File: config.mk
export PLATFORM = ihp-sg13g2
export DESIGN_NAME = spi_shift_engine
export DESIGN_NICKNAME = d
export VERILOG_FILES = /design/src/rtl/spi_shift_engine.sv
export SDC_FILE = /design/constraint.sdc
export NUM_CORES = 1
export LEC_CHECK = 0
export BUFFER_PORTS_ARGS = -buffer_cell sg13g2_buf_2
export CAP_MARGIN = 20
export CELL_PAD_IN_SITES_DETAIL_PLACEMENT = 0
export CELL_PAD_IN_SITES_GLOBAL_PLACEMENT = 1
export CORE_UTILIZATION = 46
export CTS_BUF_LIST = sg13g2_buf_2 sg13g2_buf_4 sg13g2_buf_8
export DETAILED_ROUTE_END_ITERATION = 16
export GPL_ROUTABILITY_DRIVEN = 0
export MAX_ROUTING_LAYER = Metal4
export PLACE_DENSITY_LB_ADDON = 0.1
export RECOVER_POWER = 50
export SYNTH_ARGS = -nofsm -noshare
export SYNTH_HDL_FRONTEND = slang
export SYNTH_SLANG_ARGS = --single-unit
File: constraint.sdc
create_clock -name clk -period 2.7 [get_ports clk]
set_clock_uncertainty 0.15 [all_clocks]
set_input_delay 0.27 -clock clk [delete_from_list [all_inputs] [get_ports clk]]
set_output_delay 0.27 -clock clk [all_outputs]
set_load 0.05 [all_outputs]
File: src/rtl/spi_shift_engine.sv
// spi_shift_engine: full-duplex WIDTH-bit serial shift engine with TX load handshake and RX holding buffer
module spi_shift_engine #(
    parameter int WIDTH     = 8,
    parameter bit MSB_FIRST = 1'b1,
    localparam int CW       = $clog2(WIDTH + 1)
) (
    input  logic             clk,
    input  logic             rstN,
    input  logic             peripheralClkEdgePos,
    input  logic             peripheralClkEdgeNeg,
    input  logic             abort,
    input  logic             loadValid,
    output logic             loadReady,
    input  logic [WIDTH-1:0] parallelDataIn,
    input  logic             serialDataIn,
    output logic             serialDataOut,
    output logic             busy,
    output logic [CW-1:0]    bitCount,
    output logic [WIDTH-1:0] parallelDataOut,
    output logic             rxValid,
    input  logic             rxAck,
    output logic             overrun
);
    typedef enum logic {IDLE, SHIFT} state_t;
    state_t state, nextState;
    logic [WIDTH-1:0] mem, shifted;
    logic sampledBit, rxBit, loadFire, abortFire, sampleEn, shiftEn, frameDone;
    assign loadFire  = (state == IDLE) & loadValid;
    assign abortFire = (state == SHIFT) & abort;
    assign sampleEn  = (state == SHIFT) & ~abort & peripheralClkEdgePos;
    assign shiftEn   = (state == SHIFT) & ~abort & peripheralClkEdgeNeg;
    assign frameDone = shiftEn & (bitCount == CW'(WIDTH - 1));
    // a simultaneous rising edge means the sample register is not yet updated
    assign rxBit     = peripheralClkEdgePos ? serialDataIn : sampledBit;
    assign shifted   = MSB_FIRST ? {mem[WIDTH-2:0], rxBit} : {rxBit, mem[WIDTH-1:1]};
    assign serialDataOut = MSB_FIRST ? mem[WIDTH-1] : mem[0];
    always_ff @(posedge clk or negedge rstN) begin
        if (!rstN) state <= IDLE;
        else state <= nextState;
    end
    always_comb begin
        nextState = state;
        if (loadFire) nextState = SHIFT;
        else if (abortFire | frameDone) nextState = IDLE;
    end
    always_comb begin
        loadReady = state == IDLE;
        busy      = state == SHIFT;
    end
    always_ff @(posedge clk or negedge rstN) begin
        if (!rstN) begin
            mem             <= '0;
            sampledBit      <= 1'b0;
            bitCount        <= '0;
            parallelDataOut <= '0;
            rxValid         <= 1'b0;
            overrun         <= 1'b0;
        end else begin
            if (loadFire) begin
                mem      <= parallelDataIn;
                bitCount <= '0;
            end else if (shiftEn) begin
                mem      <= shifted;
                bitCount <= frameDone ? '0 : bitCount + CW'(1);
            end else if (abortFire) begin
                bitCount <= '0;
            end
            if (sampleEn) sampledBit <= serialDataIn;
            if (frameDone) parallelDataOut <= shifted;
            rxValid <= frameDone | (rxValid & ~rxAck);
            if (frameDone & rxValid & ~rxAck) overrun <= 1'b1;
        end
    end
endmodule

# [Word level (Yosys, flattened, before mapping)]
# Cells that the tools add are included.
[classes] bitwise=14 n_addsub=1 eq_ne=1 reduce_logical=3 muxes=9
[op_table] op="4-bit 2-to-1 mux" count=4
[op_table] op="8-bit 2-to-1 mux" count=2
[op_table] op="1-bit AND" count=9
[op_table] op="4-bit by 1-bit adder with 4-bit output (second input constant)" count=1
[op_table] op="4-bit by 3-bit == test with 1-bit output (second input constant)" count=1
[op_table] op="2-bit nonzero test" count=2
[op_table] op="1-bit 2-to-1 mux" count=3
[op_table] op="1-bit inverter" count=3
[op_table] op="3-bit nonzero test" count=1
[op_table] op="1-bit OR" count=2
[totals] ff_bits=24 out_inout_bits=17 input_bits=16 word_cells=35

# [Longest topological paths before layout]
# Gate-level depths: netlist of run 1.
[logic_depth] depth_word=7 mapped_depth=5 ltp_nobuf=3

# [Worst setup path before layout of run 1]
# Ideal clock, no wire load.
[synth_path] path_kind="reg2reg" from="register state, in the netlist busy" to="register parallelDataOut[1]" arrival_ns=1.063 path_buffers=1 setup_slack_ns=1.364 setup_time_ns=0.123 stages_incl_launch_ff=5 t_required_ns=2.427 synth_period_minus_slack_ns=1.336 cell_sequence="dfrbpq_1 > nand3b_1 > nor4_2 > buf_8 > mux2_1"
[synth_via] elab_chain_len=3
[synth_rtl] element="start, declared" line="25" text="state_t state, nextState;"
[synth_rtl] element="start signal, assigned" line="39" text="else state <= nextState;"
[synth_rtl] element="1-bit AND (2 in a row)" line="31" text="assign shiftEn = (state == SHIFT) & ~abort & peripheralClkEdgeNeg;"
[synth_rtl] element="1-bit AND" line="32" text="assign frameDone = shiftEn & (bitCount == CW'(WIDTH - 1));"
[synth_rtl] element="end signal, assigned" line="69" text="if (frameDone) parallelDataOut <= shifted;"
[synth_rtl] element="end, declared" line="19" text="output logic [WIDTH-1:0] parallelDataOut,"
# Every way passes these cells.
# A chain may end at the register's enable or synchronous reset.

# [Worst setup path after layout of run 1]
[layout_path] from="register state, in the netlist busy" to="register parallelDataOut[4]"
# Same word-level chain as after synthesis.

==> results of run 1 <==
## how the worst max path moves through the flow
stage	start	end	slack [ns]	cells past startpoint
detailed placement	abort	parallelDataOut[4]	1.24	5
global placement	abort	parallelDataOut[0]	1.27	5
floorplan	busy	parallelDataOut[1]	1.36	4
finish	busy	parallelDataOut[4]	1.30	4
CTS	busy	parallelDataOut[4]	1.30	4
global route	busy	parallelDataOut[4]	1.21	4
## cells in the mapped netlist
library cell	count	share of area (%)
sg13g2_inv_1	3	0.82
sg13g2_buf_8	2	2.4
sg13g2_nand2b_1	7	3.2
sg13g2_or2_1	1	0.46
sg13g2_or3_1	1	0.64
sg13g2_nand4_1	1	0.55
sg13g2_mux2_1	10	9.1
sg13g2_a21oi_1	2	0.91
sg13g2_nand3b_1	1	0.64
sg13g2_nor4_2	1	1.1
sg13g2_nor2b_1	3	1.4
sg13g2_nand2_1	11	4.0
sg13g2_dfrbpq_1	24	59
sg13g2_o21ai_1	3	1.4
sg13g2_buf_1	2	0.73
sg13g2_nand3_1	28	13
sg13g2_a21o_1	1	0.64
## worst min-delay path: stages
cell	delay, ns
sg13g2_buf_2	0.06
sg13g2_nand2_1	0.03
sg13g2_nand3_1	0.05
## state kept, by name, summed over array words and instances, names as in the netlist
register / flops
bitCount: 4
busy: 1
mem: 8
overrun: 1
parallelDataOut: 8
rxValid: 1
sampledBit: 1
## final cells by class
cell class	instances	share of cell area, %
inverter	3	0.705
timing repair buffer	42	15.0
clock buffer	5	1.96
multi-input combinational	70	31.6
sequential	24	50.8
## stage by stage
step	cell area (µm²)	hold WS (ns)
global route	2320	0.0836
finish	2320	0.0995
CTS	2330	0.0955
floorplan	1980	0.149
global placement	2290	0.125
detailed placement	2290	0.132
## cell families after synthesis
family,synth area share (%)
simple gates,24.8
flops,59.2
mux,9.14
buf+inv,3.93
compound gates,2.93
## layer usage
metal	track usage, %	vias to the layer above	part of all wire (%)	wire (µm)
Metal1	-	460	-	-
Metal2	13.9	331	57	2050
Metal3	8.18	6	42	1500
Metal4	0	0	1.1	40
Metal5	-	-	0	0
## cell usage in the layout (no fill, tap or decap)
cell type | synthesis | final
sg13g2_inv_1 | 3 | 3
sg13g2_mux2_1 | 10 | 10
sg13g2_dfrbpq_1 | 24 | 24
sg13g2_nand2_1 | 11 | 11
sg13g2_or3_1 | 1 | 1
sg13g2_nor2b_1 | 3 | 3
sg13g2_nand3b_1 | 1 | 1
sg13g2_nor4_2 | 1 | 1
sg13g2_buf_2 | 0 | 28
sg13g2_o21ai_1 | 3 | 3
sg13g2_buf_1 | 2 | 19
sg13g2_nand3_1 | 28 | 28
sg13g2_or2_1 | 1 | 1
sg13g2_nand4_1 | 1 | 1
sg13g2_a21o_1 | 1 | 1
sg13g2_nand2b_1 | 7 | 7
sg13g2_a21oi_1 | 2 | 2
## power by group through the flow
stage | registers, W | clock network [W] | logic, W
2_1_floorplan | 0.000565 | 0 | 0.0000441
4_1_cts | 0.000547 | 0.000109 | 0.0000900
6_report | 0.000547 | 0.000106 | 0.0000875
3_3_place_gp | 0.000555 | 0 | 0.0000883
5_1_grt | 0.000549 | 0.000120 | 0.0000973
3_5_place_dp | 0.000556 | 0 | 0.0000899
==> out/metrics.json, run 1 <==
{
  "run_status": "complete, no violations",
  "final.period_utilization_pct": 51.8,
  "clk-insertion-delay-late_ns": 0.20,
  "min_to": "mem[3]",
  "grt-ovfl-total": 0,
  "irDropWorstVdd_mv": 1.73,
  "synth-seq-cells": 24,
  "row_count": 17,
  "syn_avg_cell_area_um2": 19.7,
  "die_y_um": 101,
  "tritoncts_num_sinks": 24,
  "core_area_um2": 4190,
  "post_drt_via_cell_ratio": 5.53,
  "timing.critical_path.from_type": "flip-flop",
  "place_worst_setup_slack_ns": 1.24,
  "hold_buffer_count_at_cts": 0,
  "sequential_cell_area_um2": 1180,
  "grt_max_degree": 9,
  "worst_hold_path.num_cells": 3,
  "ys.warnings.count": 1,
  "clock_path_buffers": 2,
  "grt_first_pass_wirelength_um": 5540,
  "clock_buffer_count_from_cts": 5,
  "tns_ns": 0,
  "hold_path_startpoint": "parallelDataIn[3]",
  "critical_path.cell_chain": "nand3b_1 > nor4_2 > buf_1 > mux2_1",
  "postRouteAntennaNets": 0,
  "n_antenna_cell": 0,
  "minimum_setup_slack_in_the_final_design_ns": 1.30,
  "placed_cells": 139,
  "proportion_of_power_drawn_by_flip_flops_and_latches_pct": 73.9,
  "placement.io_buffers": 32,
  "achievable-frequency_mhz": 714,
  "timing.setup.critical_path_class": "reg2reg",
  "multi_input_comb_area_um2": 731,
  "drtIter0Drc": 81,
  "gate_count_after_technology_mapping": 101,
  "internal_power_w": 0.000598,
  "max_slew.worst_pin.slew_ns": 0.352,
  "nets": 162,
  "setup_viol": 0,
  "floorplan.initialDensity_pct": 47.3,
  "unrepaired_setup_endpoints_after_global_routing": "no",
  "mappedNetlistArea_um2": 1980,
  "worstPathBufferInverterCount": 1,
  "die_extent_in_x_um": 101,
  "report.final.slew_viol_count": 0,
  "nWellTaps": 0,
  "grtUsageTotal_pct": 7.43,
  "n_fill_cell": 261,
  "finalHoldViolations": 0,
  "area_growth_from_synthesis_to_layout_pct": 16.6,
  "fanout_violations": 0,
  "vias_in_the_first_global_route": 895,
  "pleak_nw": 123,
  "post_cts.resized_instances": 0,
  "remaining_drc_errors": 0,
  "antenna_found_initial": 0,
  "net_count_of_the_mapped_netlist": 117,
  "worst_setup_hold_path_clk_slew_ns": 0.07,
  "fin_cells": 144,
  "tritoncts": "done",
  "total_iterations_of_the_first_detailed_routing_run": 3,
  "timing.slew.headroom_pct": 85.9,
  "hp-class": "in2reg",
  "timing.reg2reg.worst_path_depth": 4,
  "timing.critical_path.max_delay_family": "simple AND/OR/NAND/NOR gates",
  "netlist-cell-type-count": 17,
  "worst_r2r_dst": "parallelDataOut[4]",
  "htree_num_levels": 2,
  "power.density_nw_per_um2": 320,
  "design.portCount": 33,
  "worst_setup_path_end_kind": "flip-flop",
  "die_area_um2": 10100,
  "critical_path_max_stage_delay_ns": 0.28,
  "dr_total_vias": 797,
  "fin_total_pwr_w": 0.000740,
  "reg2reg_setup_slack_ns": 1.30,
  "post-route-min-period_ns": 1.40,
  "sw_pwr_w": 0.000142,
  "root_buffer": "sg13g2_buf_2",
  "layout-drive-gt1-share_pct": 20.1,
  "worstPathRequired_ns": 2.63,
  "r2r_start": "busy",
  "timing.critical_path.arrival_ns": 1.33,
  "cell_with_the_largest_stage_delay_on_the_worst_path": "sg13g2_dfrbpq_1",
  "route.detailed.wl_per_inst_um": 25.0,
  "power.switching_fraction_pct": 19.2,
  "drt_wl_total_um": 3590,
  "cap_viol_max_count": 0,
  "post_route_core_utilization_pct": 55.2,
  "critical_path.max_fanout": 8,
  "clkPwrFrac_pct": 14.3,
  "synth-seq-area-share_pct": 59.2,
  "comb_power_share_pct": 11.8,
  "postCtsSetupRepairBufs": 0,
  "dpl.hpwl_um": 2830
}
(Power assumes the default switching activity.)
==> run 2: changes to the inputs <==
--- a/config.mk
+++ b/config.mk
@@ -9,7 +9,7 @@
 export CAP_MARGIN = 20
 export CELL_PAD_IN_SITES_DETAIL_PLACEMENT = 0
 export CELL_PAD_IN_SITES_GLOBAL_PLACEMENT = 1
-export CORE_UTILIZATION = 46
+export CORE_UTILIZATION = 43
 export CTS_BUF_LIST = sg13g2_buf_2 sg13g2_buf_4 sg13g2_buf_8
 export DETAILED_ROUTE_END_ITERATION = 16
 export GPL_ROUTABILITY_DRIVEN = 0
==> constraint.sdc (replaced) <==
create_clock -name clk -period 1.5 [get_ports clk]
set_clock_uncertainty 0.15 [all_clocks]
set_input_delay 0.15 -clock clk [delete_from_list [all_inputs] [get_ports clk]]
set_output_delay 0.15 -clock clk [all_outputs]
set_load 0.05 [all_outputs]
==> run 2 against run 1 <==
Effect of this change:
- sequential power is 80% higher
- final area is 7.1% higher
- clock-buffer cell count is the same
- highest routed layer unchanged
==> out/metrics.json, run 2 (synthesis results as in run 1) <==
{
  "run_status": "complete, no violations",
  "grtUsageTotal": {"value": 7.40, "unit": "%", "change": "-0.030 points"},
  "unrepaired_setup_endpoints_after_global_routing": "no",
  "fin_total_pwr": {"value": 0.00135, "unit": "W", "change": "+82%"},
  "place_worst_setup_slack": {"value": 0.280, "unit": "ns", "change": "-0.960 ns"},
  "clock_buffer_count_from_cts": {"value": 5, "change": "unchanged"},
  "power.switching_fraction": {"value": 19.3, "unit": "%", "change": "+0.068 points"},
  "n_antenna_cell": {"value": 0, "change": "unchanged"},
  "use_metal4": {"value": 0, "unit": "%", "change": "unchanged"},
  "timing.critical_path.arrival": {"value": 1.16, "unit": "ns", "change": "-0.17 ns"},
  "design.portCount": {"value": 33, "change": "unchanged"},
  "post_cts.resized_instances": {"value": 0, "change": "unchanged"},
  "htree_num_levels": {"value": 2, "change": "unchanged"},
  "nWellTaps": {"value": 0, "change": "unchanged"},
  "comb_power_share": {"value": 13.0, "unit": "%", "change": "+1.2 points"},
  "use_metal3": {"value": 9.04, "unit": "%", "change": "+0.86 points"},
  "top_regs": "mem (8), parallelDataOut (8), bitCount (4)",
  "area_growth_from_synthesis_to_layout_pct": 24.9,
  "r2r_start": "busy",
  "postCtsSetupRepairBufs": {"value": 0, "change": "unchanged"},
  "worst_setup_path_startpoint": "busy",
  "timing.reg2reg.worst_path_depth": {"value": 4, "change": "unchanged"},
  "timing.critical_path.max_delay_family": "simple AND/OR/NAND/NOR gates",
  "crit_path_end": "parallelDataOut[0]",
  "clk-insertion-delay-late": {"value": 0.20, "unit": "ns", "change": "about the same"},
  "critical_path.max_fanout": {"value": 8, "change": "unchanged"},
  "grt_first_pass_wirelength": {"value": 5990, "unit": "µm", "change": "+8.0%"},
  "tns": {"value": 0, "unit": "ns", "change": "unchanged"},
  "final.period_utilization": {"value": 82.1, "unit": "%", "change": "+30 points"},
  "proportion_of_power_drawn_by_flip_flops_and_latches": {"value": 72.9, "unit": "%", "change": "-1.0 points"},
  "die_y": {"value": 103, "unit": "µm", "change": "+2.2%"},
  "report.final.slew_viol_count": {"value": 0, "change": "unchanged"},
  "sw_pwr": {"value": 0.000260, "unit": "W", "change": "+83%"},
  "hp-class": "in2reg",
  "placement.io_buffers": {"value": 32, "change": "unchanged"},
  "post-route-min-period": {"value": 1.23, "unit": "ns", "change": "-0.168 ns"},
  "reg2reg_setup_slack": {"value": 0.27, "unit": "ns", "change": "-1.03 ns"},
  "grt_max_degree": {"value": 9, "change": "unchanged"},
  "tritoncts_num_sinks": {"value": 24, "change": "unchanged"},
  "layout-drive-gt1-share": {"value": 18.8, "unit": "%", "change": "-1.3 points"},
  "postRouteAntennaNets": {"value": 0, "change": "unchanged"},
  "timing.critical_path.from_type": "flip-flop",
  "hold_buffer_count_at_cts": {"value": 9, "change": "+9"},
  "worst_r2r_dst": "parallelDataOut[0]",
  "worstPathRequired": {"value": 1.43, "unit": "ns", "change": "-1.20 ns"},
  "worst_setup_path_end_kind": "flip-flop",
  "fanout_violations": {"value": 0, "change": "unchanged"},
  "grt-ovfl-total": {"value": 0, "change": "unchanged"},
  "row_count": {"value": 17, "change": "unchanged"},
  "achievable-frequency": {"value": 812, "unit": "MHz", "change": "+14%"},
  "core_area": {"value": 4350, "unit": "µm²", "change": "+3.7%"},
  "antenna_found_initial": {"value": 0, "change": "unchanged"},
  "dr_total_vias": {"value": 868, "change": "+8.9%"},
  "max_slew.worst_pin.slew": {"value": 0.390, "unit": "ns", "change": "+0.0375 ns"},
  "finalHoldViolations": {"value": 0, "change": "unchanged"},
  "timing.setup.critical_path_class": "reg2reg",
  "power.density": {"value": 545, "unit": "nW/µm²", "change": "+70%"},
  "setup_viol": {"value": 0, "change": "unchanged"},
  "global_route_hottest_layer": "Metal2",
  "groute.layer.metal2.usage": {"value": 12.6, "unit": "%", "change": "-1.3 points"},
  "layout_common_cells": "sg13g2_nand3_1, sg13g2_buf_2, sg13g2_dfrbpq_1",
  "internal_power": {"value": 0.00109, "unit": "W", "change": "+82%"},
  "die_extent_in_x": {"value": 103, "unit": "µm", "change": "+2.2%"},
  "total_iterations_of_the_first_detailed_routing_run": {"value": 4, "change": "+1"},
  "timing.critical_path.depth": {"value": 4, "change": "unchanged"},
  "cell_with_the_largest_stage_delay_on_the_worst_path": "sg13g2_dfrbpq_1",
  "tritoncts": "done",
  "worstPathBufferInverterCount": {"value": 1, "change": "unchanged"},
  "irDropWorstVdd": {"value": 4.02, "unit": "mV", "change": "+130%"},
  "remaining_drc_errors": {"value": 0, "change": "unchanged"},
  "drt_wl_total": {"value": 3700, "unit": "µm", "change": "+2.8%"},
  "nets": {"value": 172, "change": "+6.2%"},
  "pleak": {"value": 131, "unit": "nW", "change": "+6.5%"},
  "drtIter0Drc": {"value": 24, "change": "-70%"},
  "root_buffer": "sg13g2_buf_2",
  "timing.slew.headroom": {"value": 84.5, "unit": "%", "change": "-1.5 points"},
  "route.detailed.wl_per_inst": {"value": 24.0, "unit": "µm", "change": "-3.9%"},
  "clock_path_buffers": {"value": 2, "change": "unchanged"},
  "vias_in_the_first_global_route": {"value": 976, "change": "+9.1%"},
  "die_area": {"value": 10600, "unit": "µm²", "change": "+4.5%"},
  "worst_setup_hold_path_clk_slew": {"value": 0.07, "unit": "ns", "change": "about the same"},
  "minimum_setup_slack_in_the_final_design": {"value": 0.268, "unit": "ns", "change": "-1.03 ns"},
  "post_drt_via_cell_ratio": {"value": 5.64, "change": "+1.8%"},
  "clkPwrFrac": {"value": 14.1, "unit": "%", "change": "-0.2 points"},
  "critical_path.cell_chain": "nand3b_1 > nor4_2 > buf_1 > mux2_1",
  "floorplan.initialDensity": {"value": 45.6, "unit": "%", "change": "-1.7 points"},
  "cap_viol_max_count": {"value": 0, "change": "unchanged"},
  "dpl.hpwl": {"value": 2820, "unit": "µm", "change": "-0.29%"},
  "critical_path_max_stage_delay": {"value": 0.26, "unit": "ns", "change": "-0.02 ns"}
}
==> run 2: area by class of cell <==
| cell class | instances | area [µm²] |
|---|---|---|
| flip-flops and latches | 24 | 1180 |
| clock buffers | 5 | 45.4 |
| inverters | 3 | 16.3 |
| fillers | 236 | 1870 |
| multi-input cells | 70 | 731 |
| repair buffers | 52 | 510 |
==> run 2: worst min-delay path by stage <==
stage,from,endpoint,slack (ns),depth (start not counted)
6_report,abort,busy,0.02,3
5_1_grt,abort,busy,0.02,3
4_1_cts,rxAck,rxValid,0.004,3
3_5_place_dp,overrun,overrun,0.13,1
3_3_place_gp,overrun,overrun,0.13,1
2_1_floorplan,rstN,bitCount[0],0.1,0
==> run 2: power by group through the flow <==
stage	logic, W	clock network (W)	registers [W]
floorplan	0.0000794	0	0.00102
global placement	0.000159	0	0.000999
detailed placement	0.000161	0	0.00100
CTS	0.000176	0.000198	0.000984
global route	0.000192	0.000223	0.000988
finish	0.000175	0.000191	0.000984
==> run 2: through the flow <==
stage | hold WS, ns | instance area [µm²] | instances | util [%]
6_report | 0.0245 | 2480 | 154 | 57.0
5_1_grt | 0.0173 | 2480 | 154 | 57.0
3_5_place_dp | 0.128 | 2290 | 139 | 52.6
3_3_place_gp | 0.129 | 2290 | 139 | 52.6
4_1_cts | 0.00373 | 2480 | 153 | 57.0
2_1_floorplan | 0.0970 | 1980 | 101 | -
==> run 2: routing by layer <==
| metal | part of all wire, % | routed length [µm] | vias up |
|---|---|---|---|
| Metal5 | 0 | 0 | - |
| Metal3 | 46 | 1690 | 11 |
| Metal2 | 53 | 1960 | 380 |
| Metal4 | 1.2 | 44 | 0 |
| Metal1 | - | - | 477 |
==> run 2: worst register-to-register path: cells and delay by family (launching register included) <==
family	cells	stage delay, ns
multiplexers	1	0.20
flip-flops	1	0.26
AND/OR/NAND/NOR	2	0.31
buffers and inverters	1	0.20
==> run 3: changes to the inputs <==
==> constraint.sdc (replaced) <==
create_clock -name clk -period 1.2 [get_ports clk]
set_clock_uncertainty 0.15 [all_clocks]
set_input_delay 0.12 -clock clk [delete_from_list [all_inputs] [get_ports clk]]
set_output_delay 0.12 -clock clk [all_outputs]
set_load 0.05 [all_outputs]
==> run 3 against run 2 <==
Effect of this change:
- final cell count increased by 5.2%
- routed wire length increased by 4.2%
- register-to-register slack got worse by 0.21 ns
- flip-flop and latch count unchanged
- sequential share of layout area decreased by 1.3 points
- combinational power increased by 28%
- global-route usage decreased by 0.055 points
- largest power group unchanged
- clock power increased by 59%
- largest cell class unchanged
==> out/metrics.json, run 3 (synthesis results as in run 1) <==
{
  "run_status": "complete, no violations",
  "grt_max_degree": {"value": 9, "change": "unchanged"},
  "worst_hold_path.num_cells": {"value": 3, "change": "unchanged"},
  "grt-ovfl-total": {"value": 0, "change": "unchanged"},
  "power.density": {"value": 688, "unit": "nW/µm²", "change": "+26%"},
  "post_route_core_utilization": {"value": 58.7, "unit": "%", "change": "+1.8 points"},
  "clock_path_buffers": {"value": 2, "change": "unchanged"},
  "placement.io_buffers": {"value": 32, "change": "unchanged"},
  "antenna_found_initial": {"value": 0, "change": "unchanged"},
  "stdcell_area": {"value": 2550, "unit": "µm²", "change": "+3.1%"},
  "timing.setup.critical_path_class": "reg2reg",
  "layout-drive-gt1-share": {"value": 17.9, "unit": "%", "change": "-0.93 points"},
  "fanout_violations": {"value": 0, "change": "unchanged"},
  "tns": {"value": 0, "unit": "ns", "change": "unchanged"},
  "worst_setup_path_end_kind": "flip-flop",
  "achievable-frequency": {"value": 877, "unit": "MHz", "change": "+7.9%"},
  "remaining_drc_errors": {"value": 0, "change": "unchanged"},
  "design.portCount": {"value": 33, "change": "unchanged"},
  "tritoncts": "done",
  "worst_setup_hold_path_clk_slew": {"value": 0.08, "unit": "ns", "change": "about the same"},
  "htree_num_levels": {"value": 2, "change": "unchanged"},
  "post_drt_via_cell_ratio": {"value": 5.52, "change": "-2.1%"},
  "worst_r2r_dst": "parallelDataOut[2]",
  "timing.critical_path.arrival": {"value": 1.08, "unit": "ns", "change": "-0.08 ns"},
  "nWellTaps": {"value": 0, "change": "unchanged"},
  "clock_buffer_count_from_cts": {"value": 5, "change": "unchanged"},
  "n_fill_cell": {"value": 246, "change": "+4.2%"},
  "area_growth_from_synthesis_to_layout_pct": 28.7,
  "placed_cells": {"value": 142, "change": "+2.2%"},
  "tritoncts_num_sinks": {"value": 24, "change": "unchanged"},
  "timing.reg2reg.worst_path_depth": {"value": 4, "change": "unchanged"},
  "final.period_utilization": {"value": 95.1, "unit": "%", "change": "+13 points"},
  "floorplan.initialDensity": {"value": 45.6, "unit": "%", "change": "unchanged"},
  "core_area": {"value": 4350, "unit": "µm²", "change": "unchanged"},
  "setup_viol": {"value": 0, "change": "unchanged"},
  "drtIter0Drc": {"value": 20, "change": "-17%"},
  "fin_cells": {"value": 162, "change": "+5.2%"},
  "critical_path_max_stage_delay": {"value": 0.24, "unit": "ns", "change": "-0.02 ns"},
  "die_y": {"value": 103, "unit": "µm", "change": "unchanged"},
  "pleak": {"value": 126, "unit": "nW", "change": "-3.8%"},
  "worstPathRequired": {"value": 1.14, "unit": "ns", "change": "-0.29 ns"},
  "mostFrequentLayoutCell": "sg13g2_nand3_1",
  "route.detailed.wl_per_inst": {"value": 23.8, "unit": "µm", "change": "-0.95%"},
  "total_iterations_of_the_first_detailed_routing_run": {"value": 4, "change": "unchanged"},
  "row_count": {"value": 17, "change": "unchanged"},
  "critical_path.cell_chain": "nand3b_1 > nor4_2 > buf_2 > mux2_1",
  "place_worst_setup_slack": {"value": 0.0934, "unit": "ns", "change": "-0.187 ns"},
  "n_antenna_cell": {"value": 0, "change": "unchanged"},
  "hold_path_startpoint": "abort",
  "critical_path.max_fanout": {"value": 8, "change": "unchanged"},
  "cell_with_the_largest_stage_delay_on_the_worst_path": "sg13g2_dfrbpq_2",
  "cap_viol_max_count": {"value": 0, "change": "unchanged"},
  "grtUsageTotal": {"value": 7.34, "unit": "%", "change": "-0.055 points"},
  "timing.slew.headroom": {"value": 91.0, "unit": "%", "change": "+6.5 points"},
  "hp-class": "in2reg",
  "minimum_setup_slack_in_the_final_design": {"value": 0.0591, "unit": "ns", "change": "-0.209 ns"},
  "finalHoldViolations": {"value": 0, "change": "unchanged"},
  "nets": {"value": 177, "change": "+2.9%"},
  "irDropWorstVdd": {"value": 4.90, "unit": "mV", "change": "+22%"},
  "die_extent_in_x": {"value": 103, "unit": "µm", "change": "unchanged"},
  "grt_first_pass_wirelength": {"value": 5980, "unit": "µm", "change": "-0.12%"},
  "report.final.slew_viol_count": {"value": 0, "change": "unchanged"},
  "reg2reg_setup_slack": {"value": 0.06, "unit": "ns", "change": "-0.21 ns"},
  "postRouteAntennaNets": {"value": 0, "change": "unchanged"},
  "r2r_start": "busy",
  "top_regs": "mem (8), parallelDataOut (8), bitCount (4)",
  "dr_total_vias": {"value": 894, "change": "+3.0%"},
  "timing.critical_path.from_type": "flip-flop",
  "die_area": {"value": 10600, "unit": "µm²", "change": "unchanged"},
  "max_slew.worst_pin.slew": {"value": 0.227, "unit": "ns", "change": "-0.163 ns"},
  "root_buffer": "sg13g2_buf_2",
  "post-route-min-period": {"value": 1.14, "unit": "ns", "change": "-0.0907 ns"},
  "unrepaired_setup_endpoints_after_global_routing": "no",
  "vias_in_the_first_global_route": {"value": 960, "change": "-1.6%"},
  "layout_common_cells": "sg13g2_nand3_1, sg13g2_buf_2, sg13g2_buf_1",
  "dpl_cell_area": {"value": 2310, "unit": "µm²", "change": "+1.2%"},
  "clk-insertion-delay-late": {"value": 0.21, "unit": "ns", "change": "about the same"},
  "min_to": "busy",
  "dpl.hpwl": {"value": 2870, "unit": "µm", "change": "+1.9%"},
  "drt_wl_total": {"value": 3850, "unit": "µm", "change": "+4.2%"}
}
-- run 3: cell count changes in the layout (fill, tap and decap cells not counted), sizes merged --
| cell | before | now |
|---|---|---|
| buf | 47 | 53 |
| dlygate4sd3 | 10 | 12 |
-- run 3: layer usage --
layer | global-route usage [%] | routed length, µm
Metal5 | - | 0
Metal4 | 0 | 33
Metal3 | 8.19 | 1710
Metal2 | 13.6 | 2110
-- run 3: final cells by class --
class / instances / area, µm² / share of cell area, %
clock buffer: 8 / 72.6 / 2.84
sequential: 24 / 1180 / 46.1
inverter: 3 / 16.3 / 0.639
multi-input combinational: 70 / 731 / 28.6
timing repair buffer: 57 / 557 / 21.8
-- run 3: critical path, delay by kind of cell, from the launching register on --
kind                   cells  cell delay, ns
AND/OR/NAND/NOR            2            0.28
flip-flops                 1            0.24
multiplexers               1            0.18
buffers and inverters      1            0.17
-- run 3: what timing repair did --
action,in CTS,in global routing
setup buffers,0,0
resized for setup,0,1
setup endpoints to repair,0,1
hold endpoints to repair,11,6
hold buffers,10,2
-- run 3: stage by stage --
step | power (W) | hold slack (ns)
after global placement | 0.00145 | 0.122
after floorplan | 0.00137 | 0.0670
final | 0.00176 | 0.00287
after CTS | 0.00177 | 0.00138
after detailed placement | 0.00146 | 0.125
after global routing | 0.00183 | 0.0100
-- run 3: worst max-delay path by stage --
stage                      startpoint  cells past startpoint                  to
after CTS                        busy                      4  parallelDataOut[2]
final                            busy                      4  parallelDataOut[2]
after floorplan                  busy                      4  parallelDataOut[1]
after global placement           busy                      4  parallelDataOut[1]
after detailed placement         busy                      4  parallelDataOut[2]
after global routing      bitCount[0]                      4  parallelDataOut[2]
-- run 3: report_power, final --
part	switching (W)	internal [W]
Clock	0.000173	0.000131
Sequential	0.0000456	0.00118
Combinational	0.000126	0.0000983
